[config.mk]
export PLATFORM = asap7
export DESIGN_NAME = trap_arbiter
export DESIGN_NICKNAME = d
export VERILOG_FILES = /design/src/rtl/trap_arbiter.sv
export SDC_FILE = /design/constraint.sdc
export NUM_CORES = 1
export LEC_CHECK = 0
export ABC_CLOCK_PERIOD_IN_PS = 410
export BUFFER_PORTS_ARGS = -buffer_cell BUFx2_ASAP7_75t_R
export CAP_MARGIN = 20
export CORE_MARGIN = 1.2
export CORE_UTILIZATION = 43
export CORNER = BC
export DETAILED_ROUTE_END_ITERATION = 8
export PLACE_DENSITY = 0.8
export SLEW_MARGIN = 30
export SYNTH_ARGS = -nofsm -noshare
export SYNTH_HDL_FRONTEND = slang
export SYNTH_SLANG_ARGS = --single-unit
[constraint.sdc]
# times in ps, capacitances in fF
create_clock -name clk -period 410 [get_ports clk]
set_input_delay 61.5 -clock clk [delete_from_list [all_inputs] [get_ports clk]]
set_output_delay 61.5 -clock clk [all_outputs]
set_load 5 [all_outputs]
[src/rtl/trap_arbiter.sv]
// Machine-mode trap arbiter: merges the commit-point exception with the standard
// and local interrupts, arbitrates them by fixed priority and produces the CSR trap updates.
module trap_arbiter #(
  parameter int unsigned          PC_LEN    = 32,
  parameter int unsigned          NUM_LOCAL = 16,
  parameter logic [NUM_LOCAL-1:0] EDGE_MASK = '0
) (
  input  logic                    clk,
  input  logic                    rst_sync_n,
  input  logic                    stall_n,
  input  logic                    jump_pending,
  input  logic                    exc_raise,
  input  logic [4:0]              exc_code,
  input  logic [31:0]             exc_tval,
  input  logic [PC_LEN-1:0]       instruction_addr_id_ex,
  input  logic [PC_LEN-1:0]       jump_addr_ex,
  input  logic                    jump_en_ex,
  input  logic                    mstatus_mie,
  input  logic [16+NUM_LOCAL-1:0] mie,
  input  logic                    msip,
  input  logic                    mtip,
  input  logic                    meip,
  input  logic [30:0]             ext_int_code,
  input  logic [NUM_LOCAL-1:0]    local_int,
  input  logic [NUM_LOCAL-1:0]    pend_clr,
  input  logic [29:0]             mtvec_base,
  input  logic [1:0]              mtvec_mode,
  output logic [16+NUM_LOCAL-1:0] mip_out,
  output logic                    int_req,
  output logic                    trap_occurred,
  output logic [31:0]             trap_jump_addr,
  output logic [PC_LEN-1:0]       new_mepc,
  output logic [31:0]             new_mcause,
  output logic [31:0]             new_mtval
);

  typedef enum logic {
    S_IDLE,
    S_ARMED
  } state_t;

  state_t              r_state;
  state_t              w_state_nxt;
  logic [NUM_LOCAL-1:0] r_prev;
  logic [NUM_LOCAL-1:0] r_edge_lat;
  logic [PC_LEN-1:0]    r_last_jump;

  logic [NUM_LOCAL-1:0] w_pending;
  logic [NUM_LOCAL-1:0] w_loc_el;
  logic [NUM_LOCAL-1:0] w_win_loc;
  logic [NUM_LOCAL-1:0] w_edge_set;
  logic [NUM_LOCAL-1:0] w_edge_clr;
  logic [NUM_LOCAL-1:0] w_edge_nxt;
  logic                 w_any;
  logic [30:0]          w_code;
  logic                 w_take;
  logic                 w_int_req;
  logic [29:0]          w_vec_base;
  logic                 w_unused_mie;

  assign w_unused_mie = ^{mie[15:12], mie[10:8], mie[6:4], mie[2:0]};

  assign w_pending = (EDGE_MASK & r_edge_lat) | (~EDGE_MASK & local_int);
  assign w_loc_el  = w_pending & mie[16 +: NUM_LOCAL];

  always_comb begin
    mip_out                  = '0;
    mip_out[3]               = msip;
    mip_out[7]               = mtip;
    mip_out[11]              = meip;
    mip_out[16 +: NUM_LOCAL] = w_pending;
  end

  // Lowest priority is applied first so each later match overrides it.
  always_comb begin
    w_code    = '0;
    w_win_loc = '0;
    w_any     = 1'b0;
    for (int unsigned i = 0; i < NUM_LOCAL; i++) begin
      if (w_loc_el[i]) begin
        w_code       = 31'(16 + i);
        w_win_loc    = '0;
        w_win_loc[i] = 1'b1;
        w_any        = 1'b1;
      end
    end
    if (mtip && mie[7]) begin
      w_code    = 31'd7;
      w_win_loc = '0;
      w_any     = 1'b1;
    end
    if (msip && mie[3]) begin
      w_code    = 31'd3;
      w_win_loc = '0;
      w_any     = 1'b1;
    end
    if (meip && mie[11]) begin
      w_code    = ext_int_code;
      w_win_loc = '0;
      w_any     = 1'b1;
    end
  end

  always_comb begin
    w_state_nxt = r_state;
    w_int_req   = 1'b0;
    w_take      = 1'b0;
    case (r_state)
      S_IDLE: begin
        if (w_any && mstatus_mie && !exc_raise && stall_n && rst_sync_n) begin
          w_int_req   = 1'b1;
          w_state_nxt = S_ARMED;
        end
      end
      S_ARMED: begin
        // The flush is already committed, so mstatus_mie no longer gates the take.
        if (stall_n) begin
          w_state_nxt = S_IDLE;
          w_take      = !exc_raise && w_any && rst_sync_n;
        end
      end
      default: w_state_nxt = S_IDLE;
    endcase
  end

  assign int_req       = w_int_req;
  assign trap_occurred = rst_sync_n & (exc_raise | w_take);

  assign w_edge_set = local_int & ~r_prev & EDGE_MASK;
  assign w_edge_clr = pend_clr | (w_take ? w_win_loc : '0);
  assign w_edge_nxt = w_edge_set | (r_edge_lat & ~w_edge_clr & EDGE_MASK);

  always_ff @(posedge clk) begin
    if (!rst_sync_n) begin
      r_state     <= S_IDLE;
      r_prev      <= '0;
      r_edge_lat  <= '0;
      r_last_jump <= '0;
    end else begin
      r_state    <= w_state_nxt;
      r_prev     <= local_int;
      r_edge_lat <= w_edge_nxt;
      if (stall_n && jump_en_ex) begin
        r_last_jump <= jump_addr_ex;
      end
    end
  end

  assign w_vec_base = mtvec_base + w_code[29:0];

  always_comb begin
    new_mepc = jump_pending ? r_last_jump : instruction_addr_id_ex;
    if (exc_raise) begin
      new_mcause     = {1'b0, 26'b0, exc_code};
      new_mtval      = exc_tval;
      trap_jump_addr = {mtvec_base, 2'b00};
    end else begin
      new_mcause     = {1'b1, w_code};
      new_mtval      = '0;
      trap_jump_addr = (mtvec_mode == 2'b01) ? {w_vec_base, 2'b00} : {mtvec_base, 2'b00};
    end
  end

endmodule

==> reports/summary.txt <==
Power per unit of standard cell area -> 5390 nW/um^2
Setup Crit Path Kind -> in2out
Final WL -> 3.01 mm
Number of design-rule violations left by the first detailed-router iteration -> 245
Global-route track usage on M3 -> 22.1%
Via count of the first global-routing pass -> 8934
Mean post-synth cell area -> 0.107 um^2
Global-route track usage on M2 -> 26.3%
Share of post-route cells with drive strength above 1 -> 60.2%
Clock-pin slew of the registers on the worst-case setup and hold paths -> 17 ps
TritonCTS Buffers -> 5
Number of unique standard cell types used by synthesis -> 48
Post-synthesis register bit count -> 33
First-pass iteration count of the detailed router -> 4
Std cell rows -> 53
Antenna-violating nets left -> 0
Boundary Pins -> 400
Count of endpoints failing setup in the final report -> 19
Unrepaired setup endpoints after global routing -> yes
Syn Inst Count -> 864
Top FF cell, synth -> DFFHQNx1_ASAP7_75t_R
Number of port buffers -> 355
Kind of launch point of the worst setup path -> input port
Average wire length per cell after detail routing -> 2.24 um
Clock Sinks -> 33
Violated checks -> setup timing
Maximum number of pins on one net before global-route repair -> 65
Buffers from clock root to sink, at most -> 2
Count of warnings emitted by yosys -> 1
Final setup margin -> -21.3 ps
Critical Path End Type -> output pin
Result of the run -> finished with violations
Sequential share of the synthesized area -> 10.5%
Final-layout fill cell count -> 1194
WP data arrival -> 370 ps
Highest fanout seen on the critical path -> 3
Cell Area, Synth -> 92.1 um^2
Type of the most critical hold path -> in2reg
Number of maximum-capacitance constraint violations -> 0
Detailed-placement wirelength estimate -> 2.52 mm
Number of buffers inserted for hold repair after clock tree synthesis -> 0
Final Max Tran Viols -> 0
Storage element area -> 9.62 um^2
Wire length of the first global-routing pass -> 4.48 mm
Leakage dissipation -> 89.4 nW
Final global-route overflow total -> 0
Die W -> 17.0 um
Tightest slew margin relative to the limit -> 36.9%
R2R setup slack -> 320 ps
Worst Max-Slew Pin Slew -> 202 ps
Max Clock Skew -> 0 ps
# diodes -> 0
Total Nets Final -> 1478
Final clock period utilization by the worst path -> 105%
Hold Fails Final Rpt -> 0
PnR Total Power -> 690 uW
Area of the multi-input gates -> 73.7 um^2
Number of vias in the routed layout -> 9764
Max Fclk -> 2320 MHz
Minimum period implied by the final worst setup slack -> 431 ps
Most crowded layer after global routing -> M2
Post-route DRC violation count -> 0
Share of synthesized flip-flops with an asynchronous set or reset -> 0%
Maximum level of the CTS H-tree -> 2
Clock tree root buffer cell -> BUFx4_ASAP7_75t_R
Last weighted congestion value of the routability-driven placer -> 0.568
Worst EP required -> 349 ps
Initial cell density of the core -> 44.1%
Total Die Area -> 290 um^2
Area inside the core boundary -> 209 um^2
Fraction of M4 tracks used by global routing -> 4.59%
All-layer global routing usage -> 11.8%
Skew-Pair Late Insertion Delay -> 40 ps
Routed via count divided by cell count -> 7.25
Max VDD drop -> 0.00188 V
Post-place setup slack -> -33.2 ps
Overall die height -> 17.0 um
Area growth from synthesis to layout -> 39.0%
CTS tree -> built
-- through the flow --
step | utilization, % | std cells | hold WS [ps] | instance area (um^2) | TNS, ps
floorplan | - | 878 | 52.0 | 93.6 | -37.1
global placement | 58.7 | 1327 | 53.8 | 123 | -341
detailed placement | 58.7 | 1327 | 54.7 | 123 | -368
CTS | 61.1 | 1343 | 38.9 | 127 | -159
global route | 61.4 | 1346 | 38.0 | 128 | -310
finish | 61.4 | 1346 | 39.0 | 128 | -173
-- flip-flops by register name, indices dropped and copies added, names as in the netlist --
signal and flops:
r_state 1, r_last_jump 32
-- layout by cell type, fill, tap and decap left out, drive strengths merged, types with 2 or more instances in the layout --
cell type  netlist  routed
OR3             21      21
DFFHQN          33      33
AO22             9       9
AOI22            6       6
OA221            2       2
OAI21           48      48
OR4             10      10
OA21            21      21
OA22             3       3
OA211           45      45
AO21            73      73
XOR2            16      16
AOI21           12      12
AO221            7       7
BUF            101     462
AND5             2       2
AO211            2       2
AO31             2       2
MAJ             16      16
OR2              9       9
NAND2           98      98
XNOR2           49      49
AND4             8       8
AND3            73      73
INV             48      49
NOR2            21      21
AOI211           5       5
TIELO            1      15
AND2            95      95
AO32            21      21
-- metal layers --
metal	up-vias	routed length (um)
M1	3725	-
M5	0	264
M2	4922	992
M3	863	1300
M6	0	0
M4	254	458
M7	-	0
-- power breakdown --
group / total, mW / leakage [nW] / switching, mW / internal [mW]
sequential: 0.138 / 5.34 / 0.00781 / 0.131
clock: 0.0824 / 0.560 / 0.0429 / 0.0394
combinational: 0.469 / 83.5 / 0.233 / 0.236
-- path summary, 6_finish.rpt --
check | cells past startpoint | start | endpoint
max | 16 | meip | trap_jump_addr[26]
min | 2 | jump_addr_ex[30] | r_last_jump[30]
max reg2reg | 2 | r_last_jump[1] | r_last_jump[1]
min reg2reg | 2 | r_state | r_state
-- Yosys cell counts, types with 2 or more instances --
| cell | count | area (um^2) |
|---|---|---|
| AO211x2_ASAP7_75t_R | 2 | 0.467 |
| DFFHQNx1_ASAP7_75t_R | 33 | 9.62 |
| AND3x1_ASAP7_75t_R | 72 | 6.30 |
| OA211x2_ASAP7_75t_R | 45 | 5.25 |
| AO221x1_ASAP7_75t_R | 5 | 0.729 |
| OR4x1_ASAP7_75t_R | 10 | 1.02 |
| XOR2x2_ASAP7_75t_R | 16 | 2.57 |
| BUFx2_ASAP7_75t_R | 95 | 6.93 |
| AO22x1_ASAP7_75t_R | 8 | 1.05 |
| AO31x2_ASAP7_75t_R | 2 | 0.467 |
| AOI21x1_ASAP7_75t_R | 12 | 1.40 |
| OR2x2_ASAP7_75t_R | 9 | 0.787 |
| AND2x2_ASAP7_75t_R | 94 | 8.22 |
| XNOR2x2_ASAP7_75t_R | 47 | 7.54 |
| OR3x1_ASAP7_75t_R | 20 | 1.75 |
| OA22x2_ASAP7_75t_R | 3 | 0.437 |
| OA21x2_ASAP7_75t_R | 21 | 2.14 |
| AOI22x1_ASAP7_75t_R | 6 | 0.875 |
| OA221x2_ASAP7_75t_R | 2 | 0.467 |
| AND5x1_ASAP7_75t_R | 2 | 0.233 |
| BUFx3_ASAP7_75t_R | 5 | 0.437 |
| XNOR2x1_ASAP7_75t_R | 2 | 0.350 |
| INVx1_ASAP7_75t_R | 47 | 2.06 |
| AO21x1_ASAP7_75t_R | 72 | 6.30 |
| NAND2x1_ASAP7_75t_R | 98 | 8.57 |
| OAI21x1_ASAP7_75t_R | 48 | 5.60 |
| AND4x1_ASAP7_75t_R | 7 | 0.714 |
| AO32x1_ASAP7_75t_R | 21 | 2.45 |
| AOI211x1_ASAP7_75t_R | 5 | 0.875 |
| NOR2x1_ASAP7_75t_R | 21 | 1.84 |
| AO221x2_ASAP7_75t_R | 2 | 0.321 |
| MAJx2_ASAP7_75t_R | 16 | 2.10 |
-- repair_timing --
item,in CTS,in global routing
pin swaps,57,27
setup endpoints to repair,22,22
gates resized for setup,112,13
setup buffers,8,3
-- worst max-delay path, cell delays in order --
cell	delay (ps)
BUFx12f_ASAP7_75t_R	10
AO222x2_ASAP7_75t_R	35
OAI22x1_ASAP7_75t_R	15
OAI21x1_ASAP7_75t_R	12
AND2x2_ASAP7_75t_R	19
FAx1_ASAP7_75t_R	21
INVx1_ASAP7_75t_R	9
MAJx2_ASAP7_75t_R	20
MAJx2_ASAP7_75t_R	20
AO21x2_ASAP7_75t_R	20
AO21x2_ASAP7_75t_R	21
OA211x2_ASAP7_75t_R	29
OR3x1_ASAP7_75t_R	23
AO21x1_ASAP7_75t_R	16
XNOR2x2_ASAP7_75t_R	22
BUFx6f_ASAP7_75t_R	13
-- cells by family (layout without fill, tap and decap cells) --
logic type / after synthesis / count (layout) / share of synthesized area (%)
AND/OR/NAND/NOR: 339 / 339 / 32.8
buffers and inverters: 149 / 511 / 10.5
adder cells (fa/ha/maj): 17 / 17 / 2.50
AO/OA/AOI/OAI: 260 / 260 / 32.4
flip-flops: 33 / 33 / 10.5
XOR/XNOR: 65 / 65 / 11.4
other: 1 / 15 / 0.0475
-- cell type report --
cell class / count / area share [%]
Multi-Input combinational cell: 681 / 57.6
Inverter: 48 / 1.66
Clock buffer: 7 / 0.547
Clock inverter: 1 / 0.0569
Tie cell: 15 / 0.513
Timing Repair Buffer: 455 / 29.7
Tap cell: 106 / 2.41
Sequential cell: 33 / 7.52
Power figures use the tool's default switching activity.
